The PDK used here is ASAP7 with modified .lib files: the timing, capacitance and power values were changed, while the .lef, .gds and wire RC files are unchanged. All results below are for the modified .lib, and differ from what the original PDK gives.

File: config.mk
export PLATFORM = asap7
export DESIGN_NAME = secure_sram_rekey
export DESIGN_NICKNAME = d
export VERILOG_FILES = /design/src/rtl/secure_sram_rekey.sv
export SDC_FILE = /design/constraint.sdc
export NUM_CORES = 1
export LEC_CHECK = 0
export BC_NLDM_LIB_FILES = /design/modified/asap7sc7p5t_AO_RVT_FF_nldm_211120.lib /design/modified/asap7sc7p5t_INVBUF_RVT_FF_nldm_220122.lib /design/modified/asap7sc7p5t_OA_RVT_FF_nldm_211120.lib /design/modified/asap7sc7p5t_SIMPLE_RVT_FF_nldm_211120.lib /design/modified/asap7sc7p5t_SEQ_RVT_FF_nldm_220123.lib
export BUFFER_PORTS_ARGS = -buffer_cell BUFx2_ASAP7_75t_R
export CAP_MARGIN = 25
export CORE_UTILIZATION = 56
export CORNER = BC
export CTS_CLUSTER_DIAMETER = 50
export DETAILED_ROUTE_END_ITERATION = 6
export GPL_TIMING_DRIVEN = 1
export PLACE_DENSITY_LB_ADDON = 0.2
export SLEW_MARGIN = 20
export SYNTH_ARGS = -nofsm -noshare
export SYNTH_HDL_FRONTEND = slang
export SYNTH_SLANG_ARGS = --single-unit
File: constraint.sdc
# times in ps, capacitances in fF
create_clock -name clk -period 985 [get_ports clk]
set_input_delay 49.25 -clock clk [delete_from_list [all_inputs] [get_ports clk]]
set_output_delay 49.25 -clock clk [all_outputs]
set_load 0.5 [all_outputs]
File: src/rtl/secure_sram_rekey.sv
// Secure SRAM with on-chip key pair and crypto-erase scrub on dcr.
// Host reads have a fixed two-edge latency; rekey count saturates.
module secure_sram_rekey #(
    parameter int ADDR_WIDTH   = 4,
    parameter int DATA_WIDTH   = 52,
    parameter int TRNG_A_WIDTH = 64,
    parameter int TRNG_D_WIDTH = 32,
    parameter int CNT_WIDTH    = 8
) (
    input  logic                    clk,
    input  logic                    rst,
    input  logic                    dcr,
    input  logic [TRNG_A_WIDTH-1:0] trng_a_in,
    input  logic [TRNG_D_WIDTH-1:0] trng_d_in,
    input  logic                    req_valid,
    output logic                    req_ready,
    input  logic                    req_we,
    input  logic [ADDR_WIDTH-1:0]   req_addr,
    input  logic [DATA_WIDTH-1:0]   req_wdata,
    output logic                    rsp_valid,
    output logic [DATA_WIDTH-1:0]   rsp_rdata,
    output logic                    busy,
    output logic [CNT_WIDTH-1:0]    rekey_cnt
);

    localparam int DEPTH = 2 ** ADDR_WIDTH;

    localparam logic [1:0] ST_LOAD   = 2'd0;
    localparam logic [1:0] ST_SCRUB  = 2'd1;
    localparam logic [1:0] ST_ACTIVE = 2'd2;

    logic [1:0]              state_q, state_d;
    logic [TRNG_A_WIDTH-1:0] key_a_q, key_a_d;
    logic [TRNG_D_WIDTH-1:0] key_d_q, key_d_d;
    logic [ADDR_WIDTH-1:0]   scrub_ptr_q, scrub_ptr_d;
    logic [CNT_WIDTH-1:0]    rekey_cnt_q, rekey_cnt_d;
    logic                    rd_v_q, rd_v_d;
    logic [DATA_WIDTH-1:0]   rd_data_q, rd_data_d;
    logic [DATA_WIDTH-1:0]   rd_kd_q, rd_kd_d;
    logic                    rsp_valid_q, rsp_valid_d;
    logic [DATA_WIDTH-1:0]   rsp_rdata_q, rsp_rdata_d;

    logic [DATA_WIDTH-1:0]   mem_q [DEPTH];
    logic                    mem_we;
    logic [ADDR_WIDTH-1:0]   mem_waddr;
    logic [DATA_WIDTH-1:0]   mem_wdata;

    logic [DATA_WIDTH-1:0]   kd;
    logic [ADDR_WIDTH-1:0]   phys;
    logic                    accept;
    logic [TRNG_A_WIDTH-1:0] unused_key_a;

    // Only the low address bits of key_a steer the map.
    assign unused_key_a = key_a_q;

    for (genvar g = 0; g < DATA_WIDTH; g++) begin : g_kd
        assign kd[g] = key_d_q[g % TRNG_D_WIDTH];
    end

    assign req_ready = (state_q == ST_ACTIVE);
    assign busy      = ~req_ready;
    assign accept    = req_valid && req_ready;
    assign phys      = req_addr ^ key_a_q[ADDR_WIDTH-1:0];

    always_comb begin
        state_d     = state_q;
        key_a_d     = key_a_q;
        key_d_d     = key_d_q;
        scrub_ptr_d = scrub_ptr_q;
        mem_we      = 1'b0;
        mem_waddr   = phys;
        mem_wdata   = req_wdata ^ kd;
        rd_v_d      = accept && !req_we;
        rd_data_d   = rd_data_q;
        rd_kd_d     = rd_kd_q;
        rsp_valid_d = rd_v_q;
        rsp_rdata_d = rsp_rdata_q;
        rekey_cnt_d = rekey_cnt_q;

        // Reads carry their own kd so a later rekey cannot corrupt them.
        if (accept && !req_we) begin
            rd_data_d = mem_q[phys];
            rd_kd_d   = kd;
        end
        if (rd_v_q) begin
            rsp_rdata_d = rd_data_q ^ rd_kd_q;
        end

        case (state_q)
            ST_LOAD: begin
                key_a_d     = trng_a_in;
                key_d_d     = trng_d_in;
                scrub_ptr_d = '0;
                state_d     = ST_SCRUB;
            end
            ST_SCRUB: begin
                mem_we      = 1'b1;
                mem_waddr   = scrub_ptr_q;
                mem_wdata   = kd;
                scrub_ptr_d = scrub_ptr_q + 1'b1;
                if (&scrub_ptr_q) begin
                    state_d = ST_ACTIVE;
                end
            end
            ST_ACTIVE: begin
                mem_we = accept && req_we;
            end
            default: state_d = ST_LOAD;
        endcase

        if (dcr) begin
            state_d = ST_LOAD;
            if (!(&rekey_cnt_q)) begin
                rekey_cnt_d = rekey_cnt_q + 1'b1;
            end
        end
    end

    always_ff @(posedge clk or posedge rst) begin
        if (rst) begin
            state_q     <= ST_LOAD;
            key_a_q     <= '0;
            key_d_q     <= '0;
            scrub_ptr_q <= '0;
            rekey_cnt_q <= '0;
            rd_v_q      <= 1'b0;
            rd_data_q   <= '0;
            rd_kd_q     <= '0;
            rsp_valid_q <= 1'b0;
            rsp_rdata_q <= '0;
        end else begin
            state_q     <= state_d;
            key_a_q     <= key_a_d;
            key_d_q     <= key_d_d;
            scrub_ptr_q <= scrub_ptr_d;
            rekey_cnt_q <= rekey_cnt_d;
            rd_v_q      <= rd_v_d;
            rd_data_q   <= rd_data_d;
            rd_kd_q     <= rd_kd_d;
            rsp_valid_q <= rsp_valid_d;
            rsp_rdata_q <= rsp_rdata_d;
        end
    end

    // Storage is deliberately unreset; the post-reset scrub clears it.
    always_ff @(posedge clk) begin
        if (mem_we) begin
            mem_q[mem_waddr] <= mem_wdata;
        end
    end

    assign rsp_valid = rsp_valid_q;
    assign rsp_rdata = rsp_rdata_q;
    assign rekey_cnt = rekey_cnt_q;

endmodule

File: asap7_excerpts/config.mk
# Some lines of asap7/config.mk
# A value set with ?= is a default, which the design's own settings replace.
export DONT_USE_CELLS          = *x1p*_ASAP7* *xp*_ASAP7*
export DONT_USE_CELLS          += SDF* ICG*
export IO_PLACER_H             ?= M4
export IO_PLACER_V             ?= M5
export MIN_ROUTING_LAYER       ?= M2
export MIN_CLK_ROUTING_LAYER   ?= M4
export MAX_ROUTING_LAYER       ?= M7
File: asap7_excerpts/tech.lef
# Some lines of asap7/lef/asap7_tech_1x_201209.lef
LAYER M1
  TYPE ROUTING ;
  DIRECTION VERTICAL ;
  PITCH 0.036 ;
  WIDTH 0.018 ;
END M1
LAYER M2
  TYPE ROUTING ;
  DIRECTION HORIZONTAL ;
  WIDTH 0.018 ;
  PITCH 0.045 0.036 ;
END M2
LAYER M3
  TYPE ROUTING ;
  DIRECTION VERTICAL ;
  PITCH 0.036 ;
  WIDTH 0.018 ;
END M3
LAYER M4
  TYPE ROUTING ;
  DIRECTION HORIZONTAL ;
  PITCH 0.048 ;
  WIDTH 0.024 ;
END M4
LAYER M5
  TYPE ROUTING ;
  DIRECTION VERTICAL ;
  PITCH 0.048 ;
  WIDTH 0.024 ;
END M5
LAYER M6
  TYPE ROUTING ;
  DIRECTION HORIZONTAL ;
  PITCH 0.064 ;
  WIDTH 0.032 ;
END M6
LAYER M7
  TYPE ROUTING ;
  DIRECTION VERTICAL ;
  PITCH 0.064 ;
  WIDTH 0.032 ;
  TYPE ROUTING ;
  DIRECTION VERTICAL ;
END M7
# Some lines of asap7/lef/asap7sc7p5t_28_R_1x_220121a.lef
SITE asap7sc7p5t
  CLASS CORE ;
  SIZE 0.054 BY 0.270 ;
END asap7sc7p5t
File: asap7_excerpts/setRC.tcl
# Some lines of asap7/setRC.tcl
# Resistance in kohm and capacitance in fF, per um of wire. Final timing uses extracted values instead.
set_layer_rc -layer M2 -resistance 4.62311E-02 -capacitance 1.84542E-01
set_layer_rc -layer M3 -resistance 3.63251E-02 -capacitance 1.53955E-01
set_layer_rc -layer M4 -resistance 2.03083E-02 -capacitance 1.89434E-01
set_layer_rc -layer M5 -resistance 1.93005E-02 -capacitance 1.71593E-01
set_layer_rc -layer M6 -resistance 1.18619E-02 -capacitance 1.76146E-01
set_layer_rc -layer M7 -resistance 1.25311E-02 -capacitance 1.47030E-01
set_wire_rc -signal -resistance 3.23151E-02 -capacitance 1.73323E-01
set_wire_rc -clock -resistance 5.13971E-02 -capacitance 1.44549E-01
File: asap7_excerpts/modified/cells.lib
/* modified .lib: these are not the original PDK's values */
/* Excerpt of the modified library that the flow read. It holds, for a selection of cell families,
   the type with the most instances after synthesis of the first run. Some cells of the worst setup
   path after synthesis of the first run are included. Some of that path's arcs have their delay
   table, with only the index points near the path's slews and loads. Where several tables fit an
   arc's edges, the slowest sets its delay; tables that set no delay on this path are left out.
   Further tables are examples, with their first few index points only. All files have the units and
   conditions of the first. Everything else is left out. */
/* /design/modified/asap7sc7p5t_AO_RVT_FF_nldm_211120.lib (modified) */
library (asap7sc7p5t_AO_RVT_FF_nldm_211120) {
  delay_model : table_lookup;
  capacitive_load_unit (1,ff);
  leakage_power_unit : "1pW";
  time_unit : "1ps";
  voltage_unit : "1V";
  input_threshold_pct_fall : 50;
  input_threshold_pct_rise : 50;
  nom_voltage : 0.77;
  output_threshold_pct_fall : 50;
  output_threshold_pct_rise : 50;
  slew_lower_threshold_pct_fall : 10;
  slew_lower_threshold_pct_rise : 10;
  slew_upper_threshold_pct_fall : 90;
  slew_upper_threshold_pct_rise : 90;
  lu_table_template (delay_template_7x7_x1) {
    variable_1 : input_net_transition;
    variable_2 : total_output_net_capacitance;
  }
  power_lut_template (power_template_7x7_x1) {
    variable_1 : input_transition_time;
    variable_2 : total_output_net_capacitance;
  }
  cell (AOI21x1_ASAP7_75t_R) {
    area : 0.11664;
    leakage_power () {
      value : 42.8201;
    }
    pin (Y) {
      direction : output;
      function : "(!A1 * !B) + (!A2 * !B)";
      timing () {
        related_pin : "B";
        timing_sense : negative_unate;
        timing_type : combinational;
        when : "(A1 * !A2)";
        cell_rise (delay_template_7x7_x1) {
          index_1 ("10, 20");
          index_2 ("0.72, 1.44, 2.88");
          values ( \
            "11.2153, 13.5936, 18.2266", \
            "14.1909, 17.1798, 22.1734" \
          );
        }
      }
      internal_power () {
        related_pin : "B";
        when : "(!A1 * !A2)";
        rise_power (power_template_7x7_x1) {
          index_1 ("5, 10");
          index_2 ("0.36, 0.72");
          values ( \
            "0.272832, 0.276849", \
            "0.268241, 0.270469" \
          );
        }
      }
    }
    pin (A1) {
      direction : input;
      capacitance : 1.40096;
    }
    pin (A2) {
      direction : input;
      capacitance : 1.23144;
    }
    pin (B) {
      direction : input;
      capacitance : 1.40303;
    }
  }
}
/* /design/modified/asap7sc7p5t_INVBUF_RVT_FF_nldm_220122.lib (modified) */
library (asap7sc7p5t_INVBUF_RVT_FF_nldm_211120) {
  lu_table_template (delay_template_7x7_x1) {
    variable_1 : input_net_transition;
    variable_2 : total_output_net_capacitance;
  }
  cell (BUFx2_ASAP7_75t_R) {
    area : 0.0729;
    leakage_power () {
      value : 47.8382;
    }
    pin (Y) {
      direction : output;
      function : "A";
    }
    pin (A) {
      direction : input;
      capacitance : 0.617435;
    }
  }
  cell (BUFx3_ASAP7_75t_R) {
    area : 0.08748;
    pin (Y) {
      direction : output;
      function : "A";
      timing () {
        related_pin : "A";
        timing_sense : positive_unate;
        timing_type : combinational;
        cell_fall (delay_template_7x7_x1) {
          index_1 ("10, 20, 40, 80");
          index_2 ("5.76, 11.52");
          values ( \
            "23.9057, 30.2412", \
            "27.9787, 34.3311", \
            "34.3578, 40.8351", \
            "43.2894, 49.9187" \
          );
        }
      }
    }
    pin (A) {
      direction : input;
      capacitance : 0.742059;
    }
  }
  cell (INVx1_ASAP7_75t_R) {
    area : 0.04374;
    leakage_power () {
      value : 27.3976;
    }
    pin (Y) {
      direction : output;
      function : "!A";
    }
    pin (A) {
      direction : input;
      capacitance : 0.847808;
    }
  }
  cell (INVx2_ASAP7_75t_R) {
    area : 0.05832;
    pin (Y) {
      direction : output;
      function : "!A";
      timing () {
        related_pin : "A";
        timing_sense : negative_unate;
        timing_type : combinational;
        cell_fall (delay_template_7x7_x1) {
          index_1 ("20, 40, 80");
          index_2 ("1.44, 2.88, 5.76, 11.52");
          values ( \
            "12.7907, 17.9191, 25.7548, 38.2387", \
            "16.0519, 22.9826, 33.445, 49.1118", \
            "19.8329, 29.0275, 42.9329, 64.3481" \
          );
        }
      }
    }
    pin (A) {
      direction : input;
      capacitance : 1.63736;
    }
  }
}
/* /design/modified/asap7sc7p5t_OA_RVT_FF_nldm_211120.lib (modified) */
library (asap7sc7p5t_OA_RVT_FF_nldm_211120) {
  lu_table_template (delay_template_7x7_x1) {
    variable_1 : input_net_transition;
    variable_2 : total_output_net_capacitance;
  }
  cell (OA211x2_ASAP7_75t_R) {
    area : 0.11664;
    leakage_power () {
      value : 65.922;
    }
    pin (Y) {
      direction : output;
      function : "(A1 * B * C) + (A2 * B * C)";
      timing () {
        related_pin : "B";
        timing_sense : positive_unate;
        timing_type : combinational;
        when : "(A1 * A2 * C)";
        cell_fall (delay_template_7x7_x1) {
          index_1 ("20, 40");
          index_2 ("1.44, 2.88");
          values ( \
            "50.5713, 55.3804", \
            "62.1946, 66.9498" \
          );
        }
      }
    }
    pin (A1) {
      direction : input;
      capacitance : 0.698104;
    }
    pin (A2) {
      direction : input;
      capacitance : 0.735841;
    }
    pin (B) {
      direction : input;
      capacitance : 0.563752;
    }
    pin (C) {
      direction : input;
      capacitance : 0.576967;
    }
  }
}
/* /design/modified/asap7sc7p5t_SIMPLE_RVT_FF_nldm_211120.lib (modified) */
library (asap7sc7p5t_SIMPLE_RVT_FF_nldm_250407) {
  lu_table_template (delay_template_7x7) {
    variable_1 : input_net_transition;
    variable_2 : total_output_net_capacitance;
  }
  power_lut_template (power_template_7x7) {
    variable_1 : input_transition_time;
    variable_2 : total_output_net_capacitance;
  }
  cell (AND3x1_ASAP7_75t_R) {
    area : 0.08748;
    pin (Y) {
      direction : output;
      function : "(A * B * C)";
      timing () {
        related_pin : "C";
        timing_sense : positive_unate;
        timing_type : combinational;
        cell_fall (delay_template_7x7) {
          index_1 ("20, 40");
          index_2 ("0.72, 1.44");
          values ( \
            "17.4123, 19.5741", \
            "21.8099, 24.05" \
          );
        }
      }
    }
    pin (A) {
      direction : input;
      capacitance : 0.744787;
    }
    pin (B) {
      direction : input;
      capacitance : 0.69819;
    }
    pin (C) {
      direction : input;
      capacitance : 0.735775;
    }
  }
  cell (AND4x1_ASAP7_75t_R) {
    area : 0.10206;
    cell_leakage_power : 57.8065;
    leakage_power () {
      value : 57.8065;
    }
    pin (Y) {
      direction : output;
      function : "(A * B * C * D)";
      internal_power () {
        related_pin : "D";
        rise_power (power_template_7x7) {
          index_1 ("5, 10");
          index_2 ("0.72, 1.44");
          values ( \
            "0.347634, 0.35422", \
            "0.3387, 0.345159" \
          );
        }
      }
    }
    pin (A) {
      direction : input;
      capacitance : 0.749653;
    }
    pin (B) {
      direction : input;
      capacitance : 0.699799;
    }
    pin (C) {
      direction : input;
      capacitance : 0.697807;
    }
    pin (D) {
      direction : input;
      capacitance : 0.718264;
    }
  }
  cell (NAND2x1_ASAP7_75t_R) {
    area : 0.08748;
    cell_leakage_power : 32.8603;
    leakage_power () {
      value : 32.8603;
    }
    pin (Y) {
      direction : output;
      function : "(!A) + (!B)";
      timing () {
        related_pin : "A";
        timing_sense : negative_unate;
        timing_type : combinational;
        cell_rise (delay_template_7x7) {
          index_1 ("5, 10, 20");
          index_2 ("0.72, 1.44");
          values ( \
            "14.2691, 17.9532", \
            "17.2849, 20.9911", \
            "22.6215, 27.0313" \
          );
        }
      }
    }
    pin (A) {
      direction : input;
      capacitance : 1.26241;
    }
    pin (B) {
      direction : input;
      capacitance : 1.26424;
    }
  }
  cell (NOR2x1_ASAP7_75t_R) {
    area : 0.08748;
    cell_leakage_power : 20.1841;
    leakage_power () {
      value : 20.1841;
    }
    pin (Y) {
      direction : output;
      function : "(!A * !B)";
      timing () {
        related_pin : "A";
        timing_sense : negative_unate;
        timing_type : combinational;
        cell_rise (delay_template_7x7) {
          index_1 ("5, 10");
          index_2 ("0.72, 1.44, 2.88");
          values ( \
            "9.6102, 12.2858, 17.519", \
            "11.3364, 14.0974, 19.3568" \
          );
        }
      }
    }
    pin (A) {
      direction : input;
      capacitance : 1.62327;
    }
    pin (B) {
      direction : input;
      capacitance : 1.64524;
    }
  }
  cell (OR3x1_ASAP7_75t_R) {
    area : 0.08748;
    cell_leakage_power : 61.1576;
    leakage_power () {
      value : 61.1576;
    }
    pin (Y) {
      direction : output;
      function : "(A) + (B) + (C)";
      timing () {
        related_pin : "A";
        timing_sense : positive_unate;
        timing_type : combinational;
        cell_fall (delay_template_7x7) {
          index_1 ("20, 40, 80");
          index_2 ("1.44, 2.88, 5.76");
          values ( \
            "33.9917, 39.8703, 50.0732", \
            "40.258, 46.288, 56.6976", \
            "49.4711, 55.5439, 65.9949" \
          );
        }
      }
    }
    pin (A) {
      direction : input;
      capacitance : 0.764823;
    }
    pin (B) {
      direction : input;
      capacitance : 0.717429;
    }
    pin (C) {
      direction : input;
      capacitance : 0.756134;
    }
  }
  cell (TIEHIx1_ASAP7_75t_R) {
    area : 0.04374;
    cell_leakage_power : 0.397829;
    leakage_power () {
      value : 0.397829;
    }
    pin (H) {
      direction : output;
      function : "1";
    }
  }
  cell (XOR2x2_ASAP7_75t_R) {
    area : 0.16038;
    cell_leakage_power : 145.102;
    leakage_power () {
      value : 145.102;
    }
    pin (Y) {
      direction : output;
      function : "(A * !B) + (!A * B)";
      timing () {
        related_pin : "A";
        timing_sense : non_unate;
        timing_type : combinational;
        cell_rise (delay_template_7x7) {
          index_1 ("5, 10");
          index_2 ("1.44, 2.88, 5.76");
          values ( \
            "28.1651, 31.3172, 36.6832", \
            "29.9542, 33.1114, 38.4762" \
          );
        }
      }
    }
    pin (A) {
      direction : input;
      capacitance : 1.18503;
    }
    pin (B) {
      direction : input;
      capacitance : 1.28727;
    }
  }
}
/* /design/modified/asap7sc7p5t_SEQ_RVT_FF_nldm_220123.lib (modified) */
library (asap7sc7p5t_SEQ_RVT_FF_nldm_220123) {
  lu_table_template (delay_template_7x7) {
    variable_1 : input_net_transition;
    variable_2 : total_output_net_capacitance;
  }
  power_lut_template (passive_power_template_7x1) {
    variable_1 : input_transition_time;
  }
  cell (DFFASRHQNx1_ASAP7_75t_R) {
    area : 0.37908;
    pin (QN) {
      direction : output;
      function : "IQN";
      timing () {
        related_pin : "CLK";
        timing_sense : non_unate;
        timing_type : rising_edge;
        cell_rise (delay_template_7x7) {
          index_1 ("5, 10");
          index_2 ("1.44, 2.88, 5.76");
          values ( \
            "45.3329, 51.862, 62.7014", \
            "47.0411, 53.5734, 64.4105" \
          );
        }
      }
    }
    pin (CLK) {
      direction : input;
      capacitance : 0.724539;
    }
    pin (D) {
      direction : input;
      capacitance : 0.897738;
    }
    pin (RESETN) {
      direction : input;
      capacitance : 1.15619;
    }
    pin (SETN) {
      direction : input;
      capacitance : 1.67682;
    }
    ff (IQN,IQNN) {
      clear : "!SETN";
      clocked_on : "CLK";
      next_state : "!D";
      preset : "!RESETN";
    }
  }
  cell (DFFHQNx1_ASAP7_75t_R) {
    area : 0.2916;
    leakage_power () {
      value : 146.177;
    }
    pin (QN) {
      direction : output;
      function : "IQN";
    }
    pin (CLK) {
      direction : input;
      capacitance : 0.751694;
      internal_power () {
        when : "(!D * !QN)";
        fall_power (passive_power_template_7x1) {
          index_1 ("5, 10, 20");
          values ( \
            "0.985416, 0.977462, 0.970383" \
          );
        }
      }
    }
    pin (D) {
      direction : input;
      capacitance : 0.894744;
    }
    ff (IQN,IQNN) {
      clocked_on : "CLK";
      next_state : "!D";
    }
  }
}
The following results are with the modified .lib, not the original.
Word level (Yosys, flattened, before mapping)
Memories as Yosys holds them, arrays and structs flattened. A register that Yosys moved wholly into a read port is not among the register bits.
Cells that the tools add are included.
{"block": "word_totals", "memories": 1, "ram_bits": 832, "ff_bits": 156}
{"name": "mem_q", "depth": 16, "word_bits": 52, "read_ports": 1, "rd_clocked_by_memory_dff": 1, "write_ports": 1, "line": "43", "text": "logic [DATA_WIDTH-1:0] mem_q [DEPTH];"}
{"block": "op_classes", "addsub": 2, "reduce_logical": 10, "n_eq_ne": 4, "bitwise": 5, "mux": 9}
{"operator": "52-bit XOR", "count": 2}
{"operator": "52-bit 2-to-1 mux", "count": 1}
{"operator": "8-bit by 1-bit adder with 8-bit output, second input constant", "count": 1}
{"operator": "4-bit one-hot mux with 2 select lines", "count": 1}
{"operator": "8-bit AND reduction", "count": 1}
{"operator": "2-bit one-hot mux with 3 select lines", "count": 1}
{"operator": "4-bit by 1-bit adder with 4-bit output, second input constant", "count": 1}
{"operator": "2-bit 2-to-1 mux", "count": 2}
{"operator": "4-bit 2-to-1 mux", "count": 1}
{"operator": "2-bit AND reduction", "count": 2}
{"operator": "4-bit AND reduction", "count": 1}
{"operator": "4-bit XOR", "count": 1}
{"operator": "1-bit logical AND", "count": 3}
{"operator": "3-bit != test, second input constant", "count": 1}
{"operator": "2-bit by 1-bit equality test with 1-bit output, second input constant", "count": 1}
{"operator": "2-bit equality test, second input constant", "count": 1}
{"operator": "2-bit zero test", "count": 1}
{"operator": "1-bit 2-to-1 mux", "count": 2}
{"operator": "2-bit != test, second input constant", "count": 1}
{"operator": "1-bit NOT", "count": 2}
{"operator": "1-bit one-hot mux with 2 select lines", "count": 1}
{"operator": "2-bit nonzero test", "count": 1}
{"operator": "1-bit zero test", "count": 1}

Depth between registers and ports, before layout
Gate-level depths: netlist of the first run.
{"block": "logic_depth", "word_depth": 6, "depth_mapped": 11, "mapped_depth_nobuf": 6}

Worst setup path after synthesis of the first run
OpenSTA, ideal clock, no wires.
{"block": "synth_path", "kind": "register to register", "startpoint": "register state_q[1]", "endpoint": "memory mem_q[7][41]", "arrival_time_ps": 347.9, "n_path_buf": 4, "period_less_slack_ps": 362.5, "stages_incl_launch_ff": 10, "setup_time_ps": 14.6, "slack_ps": 622.5, "cell_sequence": "DFFASRHQNx1 INVx2 OR3x1 OA211x2 BUFx3 BUFx3 BUFx3 BUFx2 AND3x1 AOI21x1"}
{"block": "synth_between", "elab_chain_len": 6}
{"item": "start, declared", "line": "32", "text": "logic [1:0] state_q, state_d;"}
{"item": "start signal, assigned", "line": "132", "text": "state_q <= state_d;"}
{"item": "2-bit equality test", "line": "60, 89"}
{"item": "1-bit logical AND", "line": "62", "text": "assign accept = req_valid && req_ready;"}
{"item": "1-bit logical AND", "line": "106", "text": "mem_we = accept && req_we;"}
{"item": "1-bit one-hot mux with 2 select lines", "line": "89", "text": "case (state_q)"}
{"item": "1-bit 2-to-1 mux", "line": "147", "text": "if (mem_we) begin"}
{"item": "1-bit 2-to-1 mux (not written as such)", "line": "148", "text": "mem_q[mem_waddr] <= mem_wdata;"}
{"item": "end, declared", "line": "43"}
Parallel ways exist; a longest one is shown, timed or not.

Worst setup path in the final report of the first run
{"block": "layout_path", "startpoint": "register state_q[0]", "endpoint": "memory mem_q[8][24]"}
Same word-level chain as after synthesis.

Cells and area after synthesis of the first run, for the excerpt's cell types
{"cell_type": "AOI21x1", "count": 868, "area_um2": 101.244}
{"cell_type": "DFFHQNx1", "count": 832, "area_um2": 242.611}
{"cell_type": "NAND2x1", "count": 719, "area_um2": 62.898}
{"cell_type": "AND4x1", "count": 678, "area_um2": 69.197}
{"cell_type": "BUFx2", "count": 529, "area_um2": 38.564}
{"cell_type": "INVx1", "count": 280, "area_um2": 12.247}
{"cell_type": "AND3x1", "count": 213, "area_um2": 18.633}
{"cell_type": "OA211x2", "count": 209, "area_um2": 24.378}
{"cell_type": "DFFASRHQNx1", "count": 188, "area_um2": 71.267}
{"cell_type": "OR3x1", "count": 168, "area_um2": 14.697}
{"cell_type": "XOR2x2", "count": 108, "area_um2": 17.321}
{"cell_type": "BUFx3", "count": 50, "area_um2": 4.374}
{"cell_type": "INVx2", "count": 3, "area_um2": 0.175}
{"cell_type": "NOR2x1", "count": 2, "area_um2": 0.175}
{"cell_type": "TIEHIx1", "count": 1, "area_um2": 0.044}
{"cell_type": "other types (20)", "count": 386, "area_um2": 43.390}
{"cell_type": "total", "count": 5234, "area_um2": 721.214}

Worst setup path after synthesis of the first run, arc by arc
OpenSTA, ideal clock, no wires.
{"block": "synth_launch", "kind": "register to register", "launch_clk_at_ps": 0.0}
{"cell_type": "DFFASRHQNx1", "pins": "CLK -> QN", "edges": "rise -> rise", "input_transition_ps": 0.0, "load_cap_fF": 5.21, "arc_delay_ps": 58.9, "out_arrival_ps": 58.9}
{"cell_type": "INVx2", "pins": "A -> Y", "edges": "rise -> fall", "input_transition_ps": 45.6, "load_cap_fF": 5.11, "arc_delay_ps": 32.3, "out_arrival_ps": 91.2}
{"cell_type": "OR3x1", "pins": "A -> Y", "edges": "fall -> fall", "input_transition_ps": 40.4, "load_cap_fF": 3.52, "arc_delay_ps": 48.7, "out_arrival_ps": 139.9}
{"cell_type": "OA211x2", "pins": "B -> Y", "edges": "fall -> fall", "input_transition_ps": 31.2, "load_cap_fF": 0.74, "arc_delay_ps": 54.8, "out_arrival_ps": 194.7}
{"cell_type": "BUFx3", "pins": "A -> Y", "edges": "fall -> fall", "input_transition_ps": 16.0, "load_cap_fF": 5.86, "arc_delay_ps": 26.5, "out_arrival_ps": 221.1}
{"cell_type": "BUFx3", "pins": "A -> Y", "edges": "fall -> fall", "input_transition_ps": 17.3, "load_cap_fF": 8.28, "arc_delay_ps": 29.6, "out_arrival_ps": 250.8}
{"cell_type": "BUFx3", "pins": "A -> Y", "edges": "fall -> fall", "input_transition_ps": 22.3, "load_cap_fF": 6.87, "arc_delay_ps": 30.0, "out_arrival_ps": 280.7}
{"cell_type": "BUFx2", "pins": "A -> Y", "edges": "fall -> fall", "input_transition_ps": 19.6, "load_cap_fF": 7.22, "arc_delay_ps": 34.0, "out_arrival_ps": 314.8}
{"cell_type": "AND3x1", "pins": "C -> Y", "edges": "fall -> fall", "input_transition_ps": 27.6, "load_cap_fF": 1.40, "arc_delay_ps": 21.2, "out_arrival_ps": 335.9}
{"cell_type": "AOI21x1", "pins": "B -> Y", "edges": "fall -> rise", "input_transition_ps": 10.6, "load_cap_fF": 0.89, "arc_delay_ps": 12.0, "out_arrival_ps": 347.9}
{"block": "synth_path_end", "arrival_time_ps": 347.9, "required_time_ps": 970.4, "slack_ps": 622.5}

The following results are with the modified .lib, not the original.
==> impl_results.md, run 1 <==
- Outcome: complete, but fails checks
- Failing checks: slew limit
- Antenna-violating nets left: 0
- Wire per inst: 3.34 µm
- Nets: 5473
- # clock sinks: about 1000
- Top-count cell post-synth: AOI21x1
- Async SR Flop Fraction: a little under a fifth
- Adder-cell share of the synthesized area: 0%
- CP max-delay cell: DFFASRHQNx1
- Largest net degree at the start of global routing: 121
- Power Dens Cells: ~9000 nW/µm²
- Count of cell types in the netlist: 35
- Synth Cell Area: between 700 and 800 µm²
- H-tree levels: 2
- RSZ-0062 raised after global routing: no
- Number of cell rows: approximately 130
- First-pass GRT wire length: 27700 µm
- CTS Hold Bufs: between 100 and 150
- Share of cells above drive strength 1: roughly 22%
- Xor/xnor share of the synthesized area: 2.54%
- Final antenna diode count: 0
- DIE AREA: around 1400 µm²
- Share of the synthesized area in the top cell type: roughly a third
- Largest buffer count on any clock path: 3
- Non-filler instance count after layout: about 5700
- Main combinational cell family by area after synthesis: simple AND/OR/NAND/NOR gates
- Layout overhead on the synthesized area: 5.26%
- Crit share post-route: ~80%
- DRC Markers: 0
- Sequential-to-total area share from yosys stat: 43.5%
- Starting density of the core: 56.4%
- Crit Path Max Fanout: 78
- Clk Latency, worst-skew pair: between 100 and 150 ps
- Static leakage: about 0.34 µW
- Dominant cell type by area after synthesis: DFFHQNx1
- WP buf/inv: 6
- Cell count after placement: roughly 5400
- GP Congestion: ~0.58
- VDD IR max: 3170 µV
- Final max-slew violation count: 26
- Drt pass-1 iters: 6
- CP endpoint kind: register
- CTS Buf Count: 56
- R2R Path Start: state_q[0]$_DFFE_PP0P_
- Crit-path cells: INVx2 -> NAND2x1 -> AOI211x1 -> BUFx6f -> BUFx6f -> BUFx6f -> BUFx16f -> BUFx16f -> AND4x1 -> AOI21x1
- GRT Total Usage: between 15 and 20%
- Width of the die: 37.9 µm
- Overall power: a little under 7000 µW
- Post-DP HPWL: 10900 µm
- Setup Buffers After CTS: 0
- Final min period: 785 ps
- CTS tree: done
- Primary FF master, synth: DFFHQNx1
- Max_cap viols: 0
- Worst Hold Class: input pin to async pin
- CTS resizes: 0
- Compound-Gate Fraction of Synth Area: between 20% and 30%
- Fin. Hold Viols: 0
- Die Y: 37.9 µm
- Via Count: 51900
- Clock skew: roughly 15 ps
- Initial DRC Count: around 1300
- CTS Root Cell: BUFx8
- Crit path kind: register to register
- Post-synth top cells: AOI21x1, DFFHQNx1, NAND2x1
- Post-synthesis cell count: between 5000 and 6000
- Required @ worst endpoint: ~1100 ps
- Fmax: around 1.3 GHz
- IO Pins: 220
- Vias in the first global route: 45400
- Routed wl M3: between 9000 and 10000 µm
- Worst Path Arrival: between 800 and 900 ps
- Post-Route WL: approximately 19000 µm
- Post-synthesis register bit count: between 1000 and 1500
- Final Hold Slack: 9.96 ps
- Top delay family on crit path: buffers and inverters
- Core ar.: roughly 1300 µm²
- CP most frequent cell: BUFx6f
- Simple-gate portion of the synthesized area: 24.5%
- Max incr delay on CP: 136 ps
- Syn. warnings: 1
- Slew margin rel.: -10.6%
- Synth area leaders: DFFHQNx1, AOI21x1, DFFASRHQNx1
- CP startpoint kind: register
- GR Overflow Total: 0
- Worst Setup SP: state_q[0]$_DFFE_PP0P_
- Mapped Avg Cell Area: approximately 0.14 µm²
- Via density per instance: around 9.1
- Clock-pin transition on the worst setup and hold timing paths: 25 ps
- Setup TNS: 0 ps
- Setup violators final: 0
- Worst Max-Slew Pin Slew: approximately 350 ps
- WL M4: about 2600 µm
- M2 WL: roughly 6700 µm
- Number of buffers added on ports: 159
-- logic make-up after synthesis --
family / count (synthesis)
AND/OR/NAND/NOR: 1892
buffers and inverters: 866
XOR/XNOR: 114
AO/OA/AOI/OAI: 1341
other: 1
flip-flops: 1020
-- registers in the layout (all words and copies together) (netlist names) --
| name | flops |
|---|---|
| key_a_q | 4 |
| rd_kd_q | 32 |
| rd_v_q | 1 |
| mem_q | 832 |
| state_q | 2 |
| rekey_cnt | 8 |
| rd_data_q | 52 |
| key_d_q | 32 |
| rsp_rdata | 52 |
| rsp_valid | 1 |
| scrub_ptr_q | 4 |
-- where the power goes --
group	switching [µW]	internal, µW	leakage, µW	total (µW)
registers	554	3330	0.132	3880
clock network	729	766	0.0130	1490
logic	804	649	0.197	1450
-- tightest hold or removal path: stages --
cell and delay [ps]:
BUFx2 14, BUFx2 16, BUFx2 16, BUFx2 22, INVx6 27
-- path summary, 6_finish.rpt --
check,slack (ps),to,cells after the start
hold / removal,10,rsp_rdata[16]$_DFFE_PP0P_,5
max in group asynchronous,741,key_d_q[6]$_DFFE_PP0P_,7
hold reg to reg,44,mem_q[7][15]$_DFFE_PP_,1
setup reg to reg,200,mem_q[8][24]$_DFFE_PP_,10
setup / recovery,200,mem_q[8][24]$_DFFE_PP_,10
min in group clk,12,key_d_q[1]$_DFFE_PP0P_,5
-- placed cells by master (no fill, tap or decap), drive strengths merged, types with 108 or more instances in the layout --
cell type  instances
DFFASRHQN        188
XOR2             108
AOI21            868
DFFHQN           832
INV              304
AND3             214
TIEHI            188
BUF              502
NAND2            721
OA211            209
AND4             678
OR3              168
-- routing by layer --
metal	part of all wire, %	track usage (%)	vias up
M6	0.13	0	0
M4	14	3.98	277
M2	35	37.3	29200
M7	0	0	-
M5	2.0	2.21	4
M1	-	-	18500
M3	49	31.8	3938
-- stage by stage --
stage               util [%]  worst slack (ps)  cell area (µm²)
CTS                     59.2               168              756
floorplan                  -               469              729
finish                  59.4               200              759
global route            59.4               204              759
global placement        56.4               191              720
detailed placement      56.5               183              722
-- area by class of cell --
class | instances | area (µm²)
clock inverter | 21 | 1.55
multi-input combinational | 3347 | 353
tap | 331 | 9.65
sequential | 1020 | 314
timing repair buffer | 420 | 37.7
fill | 6367 | 519
inverter | 283 | 12.6
tie | 188 | 8.22
clock buffer | 82 | 22.3
Note: power is estimated with default switching activity, not from simulation.
==> run 2, diff against run 1 <==
==> constraint.sdc (replaced) <==
# times in ps, capacitances in fF
create_clock -name clk -period 630 [get_ports clk]
set_input_delay 31.5 -clock clk [delete_from_list [all_inputs] [get_ports clk]]
set_output_delay 31.5 -clock clk [all_outputs]
set_load 0.5 [all_outputs]
The following results are with the modified .lib, not the original.
==> run 2 against run 1 <==
  * The run still ends with slew limit unresolved
  * Worst hold slack worse by 1.6 ps
  * Critical path depth fell by 4
  * Via count grew 0.92%
  * Sequential power is 56% higher
  * Routed wire length increased by 1.1%
  * Die area unchanged
  * Non-clock buffer count increased by 67
  * Global-route usage up 0.12 points
  * Clock skew increased by 0.62 ps
  * Cell count rose by 1.2%
  * Clock-buffer cell count down 2
  * Critical path type unchanged
  * Largest power group unchanged
  * Highest routed layer unchanged
==> impl_results.md, run 2 (synthesis gave the netlist of run 1 again) <==
- Outcome: complete, but fails checks
- Failing checks: slew limit
- Vias in the first global route: ~45000
- Via Count: approximately 52000
- GR Overflow Total: 0
- Final antenna diode count: 0
- CTS Root Cell: BUFx8
- Number of cell rows: about 130
- Most common cell after layout, fill and taps aside: AOI21x1
- Cell count after placement: ~5500
- Max incr delay on CP: 93 ps
- Max_cap viols: 0
- Top delay family on crit path: simple AND/OR/NAND/NOR gates
- Share of cells above drive strength 1: a little under a quarter
- Initial DRC Count: about 1300
- Fmax: about 1.8 GHz
- R2R Path Start: state_q[1]$_DFFE_PP0P_
- Final max-slew violation count: slightly above 100
- Top reg by flops: mem_q
- Crit path kind: register to register
- Clock-pin transition on the worst setup and hold timing paths: 25 ps
- Via density per instance: slightly above 9
- VDD IR max: around 4700 µV
- Fin. Hold Viols: 0
- GP Congestion: around 0.57
- Worst Max-Slew Pin Slew: around 440 ps
- M2 Resource Use GR: between 30% and 40%
- Die Y: roughly 38 µm
- Non-filler instance count after layout: about 5800
- GRT Total Usage: about 16%
- Layout overhead on the synthesized area: 5.74%
- CP max-delay cell: OA211x2
- First-pass GRT wire length: between 20000 and 30000 µm
- Power Dens Cells: approximately 14000 nW/µm²
- Flop2flop setup slack: between 70 and 80 ps
- Setup violators final: 0
- CTS Buf Count: 57
- CP startpoint kind: register
- Required @ worst endpoint: between 700 and 800 ps
- Worst Setup SP: state_q[1]$_DFFE_PP0P_
- M4 Resource Use GR: 4.20%
- Number of buffers added on ports: between 150 and 200
- Largest buffer count on any clock path: 3
- Antenna-violating nets left: 0
- Setup TNS: 0 ps
- Max reg flops: around 830
- Starting density of the core: between 50% and 60%
- Worst Hold Class: input pin to async pin
- Slew margin rel.: -36.6%
- Area after DPL: 723 µm²
- Crit share post-route: roughly 90%
- CTS tree: done
- Largest net degree at the start of global routing: 140
- Wire per inst: between 3 and 4 µm
- WP buf/inv: 2
- Worst setup path end: mem_q[5][23]$_DFFE_PP_
- Commonest cells after routing, fill and taps aside: AOI21x1, DFFHQNx1, NAND2x1
- Width of the die: about 38 µm
- Final min period: around 560 ps
- Worst Path Arrival: 654 ps
- CP endpoint kind: register
- DRC Markers: 0
- # clock sinks: ~1000
- Instance count on the critical path: 6
- Post-DP HPWL: roughly 11000 µm
- RSZ-0062 raised after global routing: no
- Clk Latency, worst-skew pair: 120 ps
- IO Pins: 220
- Drt pass-1 iters: 5
- R2R depth: 6
- Setup Buffers After CTS: 0
- Crit-path cells: INVx3 -> OR3x1 -> OA211x2 -> BUFx6f -> AND4x1 -> AOI21x1
- Nets: approximately 5500
- Core ar.: ~1300 µm²
- R2R Path End: mem_q[5][23]$_DFFE_PP_
- Static leakage: 0.342 µW
- Final instance area: 763 µm²
- Post-Route WL: 19200 µm
- Clock skew: around 16 ps
- Fill count: approximately 6400
- M3 usage: around a third
- H-tree levels: 2
- DIE AREA: 1440 µm²
- Crit Path Max Fanout: 94
- Gr busiest metal: M2
-- run 2: cell types whose count changed in the layout (fill, tap and decap cells not counted), moves of 3 or more --
cell          change
INVx3             +3
BUFx16f           -9
BUFx3            +23
BUFx4f            -3
BUFx6f            +6
CKINVDCx5p33      +3
BUFx2            +52
-- run 2: area by class of cell --
cell class                      instances  area, µm²  area share, %
Timing Repair Buffer                  487       41.5           5.44
Sequential cell                      1020        314           41.2
Clock inverter                         27       2.74          0.359
Multi-Input combinational cell       3347        353           46.3
Tie cell                              188       8.22           1.08
Clock buffer                           80       20.7           2.71
Inverter                              283       12.6           1.65
Tap cell                              331       9.65           1.27
-- run 2: power breakdown --
part           internal [µW]  switching, µW  leakage (µW)
combinational           1010           1260         0.198
sequential              5200            863         0.132
clock                   1120           1160        0.0125
total                   7330           3280         0.342
-- run 2: how the worst min path moves through the flow --
stage / end / start / slack [ps]
after floorplan: state_q[1]$_DFFE_PP0P_ / dcr / 26
final: rd_data_q[21]$_DFFE_PP0P_ / rst / 8
after global placement: mem_q[15][49]$_DFFE_PP_ / mem_q[15][49]$_DFFE_PP_ / 44
after global routing: key_d_q[23]$_DFFE_PP0P_ / trng_d_in[23] / 1
after detailed placement: mem_q[15][3]$_DFFE_PP_ / mem_q[15][3]$_DFFE_PP_ / 45
after CTS: key_d_q[23]$_DFFE_PP0P_ / trng_d_in[23] / 0.05
-- run 2: per-layer routing --
layer | part of all wire [%] | wire length, µm | up-vias
M1 | - | - | 18600
M2 | 36 | 6820 | 29500
M3 | 49 | 9420 | 3984
M4 | 13 | 2590 | 280
M5 | 1.9 | 357 | 4
M6 | 0.010 | 2 | 0
M7 | 0 | 0 | -
-- run 2: worst register-to-register path, stage by stage, from the launching register on --
cell and delay (ps):
DFFASRHQNx1 58, INVx3 57, OR3x1 65, OA211x2 93, BUFx6f 52, AND4x1 196, AOI21x1 15
-- run 2: per-stage QoR --
stage               util, %  hold slack [ps]  total power (µW)  setup WS, ps
floorplan                 -             25.9              8150           132
global placement       56.6             44.2              8380           136
detailed placement     56.6             44.6              8420           133
CTS                    59.6           0.0472             10600           125
global route           59.7             1.06             10800          97.1
finish                 59.7             8.34             10600          72.5
-- run 2: what timing repair did --
| item | CTS | global route |
|---|---|---|
| hold buffers | 197 | 0 |
| hold endpoints to repair | 127 | 0 |
| resized for setup | 0 | 0 |
==> run 3, diff against run 2 <==
--- a/config.mk
+++ b/config.mk
@@ -8,13 +8,15 @@
 export BC_NLDM_LIB_FILES = /design/modified/asap7sc7p5t_AO_RVT_FF_nldm_211120.lib /design/modified/asap7sc7p5t_INVBUF_RVT_FF_nldm_220122.lib /design/modified/asap7sc7p5t_OA_RVT_FF_nldm_211120.lib /design/modified/asap7sc7p5t_SIMPLE_RVT_FF_nldm_211120.lib /design/modified/asap7sc7p5t_SEQ_RVT_FF_nldm_220123.lib
 export BUFFER_PORTS_ARGS = -buffer_cell BUFx2_ASAP7_75t_R
 export CAP_MARGIN = 25
+export CORE_MARGIN = 1.2
 export CORE_UTILIZATION = 56
 export CORNER = BC
 export CTS_CLUSTER_DIAMETER = 50
 export DETAILED_ROUTE_END_ITERATION = 6
 export GPL_TIMING_DRIVEN = 1
 export PLACE_DENSITY_LB_ADDON = 0.2
-export SLEW_MARGIN = 20
+export REMOVE_ABC_BUFFERS = 1
+export SLEW_MARGIN = 25
 export SYNTH_ARGS = -nofsm -noshare
 export SYNTH_HDL_FRONTEND = slang
 export SYNTH_SLANG_ARGS = --single-unit
The following results are with the modified .lib, not the original.
==> run 3 against run 2 <==
  * The flow now finishes without violations
  * Critical path depth unchanged
  * Clock power grew 4%
  * Sequential share of layout area is 0.28 points lower
  * First-iteration DRC count grew 7.9%
  * Sequential cell count unchanged
  * Clock-buffer cell count grew 4
  * Worst hold slack got worse by 0.88 ps
  * Maximum frequency grew 0.55%
  * Critical endpoint is now mem_q[10][19]$_DFFE_PP_
  * Routed wire length fell by 9.6%
  * Setup slack improved by 3.1 ps
  * Power rose by 0.64%
==> impl_results.md, run 3 (synthesis gave the netlist of run 1 again) <==
- GRT Total Usage: 13.8%
- Static leakage: around 0.35 µW
- Via Count: just over 50000
- Worst Path Arrival: about 660 ps
- Initial DRC Count: 1365
- Net switching power: between 3000 and 4000 µW
- Clk pwr share: roughly 22%
- Width of the die: between 30 and 40 µm
- Outcome: finished, final reports clean
- Final instance area: approximately 770 µm²
- Vias in the first global route: 45000
- Share of cells above drive strength 1: 23.2%
- Core ar.: between 1000 and 1500 µm²
- Fin. Hold Viols: 0
- GR Overflow Total: 0
- DIE AREA: around 1500 µm²
- Area after DPL: slightly above 700 µm²
- Crit share post-route: between 80% and 90%
- Area of the multi-input gates: between 300 and 400 µm²
- Nets: 5572
- Comb pwr share: a little over a fifth
- Sw Share: 30.4%
- Fmax: ~1.8 GHz
- FF+latch area: ~310 µm²
- Most common cell after layout, fill and taps aside: AOI21x1
- Final min period: between 500 and 600 ps
- Non-filler instance count after layout: 5795
- Seq pwr share: a little under three fifths
- Number of cell rows: between 100 and 150
- Worst Max-Slew Pin Slew: just over 300 ps
- # clock sinks: 1020
- Final Hold Slack: about 7.5 ps
- Max_cap viols: 0
- Cell count after placement: 5476
- CP endpoint kind: register
- Commonest cells after routing, fill and taps aside: AOI21x1, DFFHQNx1, NAND2x1
- CTS tree: done
- Layout Utilization: 60.2%
- H-tree levels: 2
- Via density per instance: 8.93
- Clock skew: ~14 ps
- Largest buffer count on any clock path: 3
- Final antenna diode count: 0
- Required @ worst endpoint: 737 ps
- CTS Root Cell: BUFx8
- Setup violators final: 0
- Wire per inst: approximately 3 µm
- Clock-pin transition on the worst setup and hold timing paths: roughly 23 ps
- DRC Markers: 0
- Largest net degree at the start of global routing: between 90 and 100
- First-pass GRT wire length: 26000 µm
- Worst Hold Class: input pin to register
- RSZ-0062 raised after global routing: no
- IO Pins: 220
- Fill count: 6392
- GP Congestion: ~0.55
- Antenna-violating nets left: 0
- Drt pass-1 iters: 4
- CP startpoint kind: register
- Max reg flops: approximately 830
- Top reg by flops: mem_q
- VDD IR max: 5970 µV
- Slew margin rel.: 3.83%
- CTS resizes: 0
- Number of buffers added on ports: between 150 and 200
- Crit Path Max Fanout: 14
- Crit path kind: register to register
- Clk Latency, worst-skew pair: ~120 ps
- Die Y: 38.3 µm
- Final max-slew violation count: 0
- Post-Route WL: 17300 µm
- Layout overhead on the synthesized area: 6.45%
- Power Internal: ~7400 µW
- Starting density of the core: roughly 57%
- Post-DP HPWL: about 9800 µm
- CTS Buf Count: 57
- Power Dens Cells: roughly 14000 nW/µm²
## run 3: metrics by stage
stage	TNS (ps)	setup WS, ps	power (µW)
after global placement	0	86.5	8360
after global routing	0	70.1	10900
after CTS	0	87.6	10600
final	0	75.6	10700
after floorplan	-2450920	-4078	8530
after detailed placement	0	86.7	8400
## run 3: cell type report
type                    instances  area share [%]
clock buffers                  84            2.91
clock inverters                24           0.291
inverters                     283            1.63
multi-input cells            3347            46.0
flip-flops and latches       1020            40.9
well taps                     331            1.26
tie cells                     188            1.07
repair buffers                518            5.93
## run 3: timing repair
action	CTS	global route
setup buffers	0	0
endpoints found under the setup margin	0	0
hold buffers	199	0
endpoints found under the hold margin	90	0
## run 3: worst max-delay path, stage by stage, from the launching register on
cell,delay (ps)
DFFASRHQNx1,84
INVx3,36
OR3x1,35
AOI211x1,104
NAND3x2,179
BUFx3,68
AOI21x1,16
## run 3: path summary, 6_finish.rpt
path	start	endpoint	slack, ps	depth (start not counted)
worst max register to register	state_q[1]$_DFFE_PP0P_	mem_q[10][19]$_DFFE_PP_	76	6
worst min-delay path	trng_d_in[31]	key_d_q[31]$_DFFE_PP0P_	7	6
min in group asynchronous	rst	rsp_rdata[26]$_DFFE_PP0P_	13	6
worst max-delay path	state_q[1]$_DFFE_PP0P_	mem_q[10][19]$_DFFE_PP_	76	6
worst min register to register	mem_q[6][16]$_DFFE_PP_	mem_q[6][16]$_DFFE_PP_	44	1
max in group asynchronous	rst	rd_data_q[46]$_DFFE_PP0P_	530	6
## run 3: power groups by stage
stage / combinational, µW / clock (µW) / sequential, µW
after floorplan: 2270 / 0 / 6250
after global placement: 2170 / 0 / 6200
after detailed placement: 2190 / 0 / 6210
after CTS: 2230 / 2360 / 6060
after global routing: 2350 / 2430 / 6110
final: 2260 / 2360 / 6060
## run 3: routing by layer
metal | up-vias | GRT usage [%] | wire [µm]
M7 | - | 0 | 0
M6 | 0 | 0 | 0
M5 | 0 | 1.55 | 264
M4 | 238 | 2.43 | 2150
M3 | 3677 | 28.2 | 8460
M2 | 29200 | 34.7 | 6480
M1 | 18700 | - | -
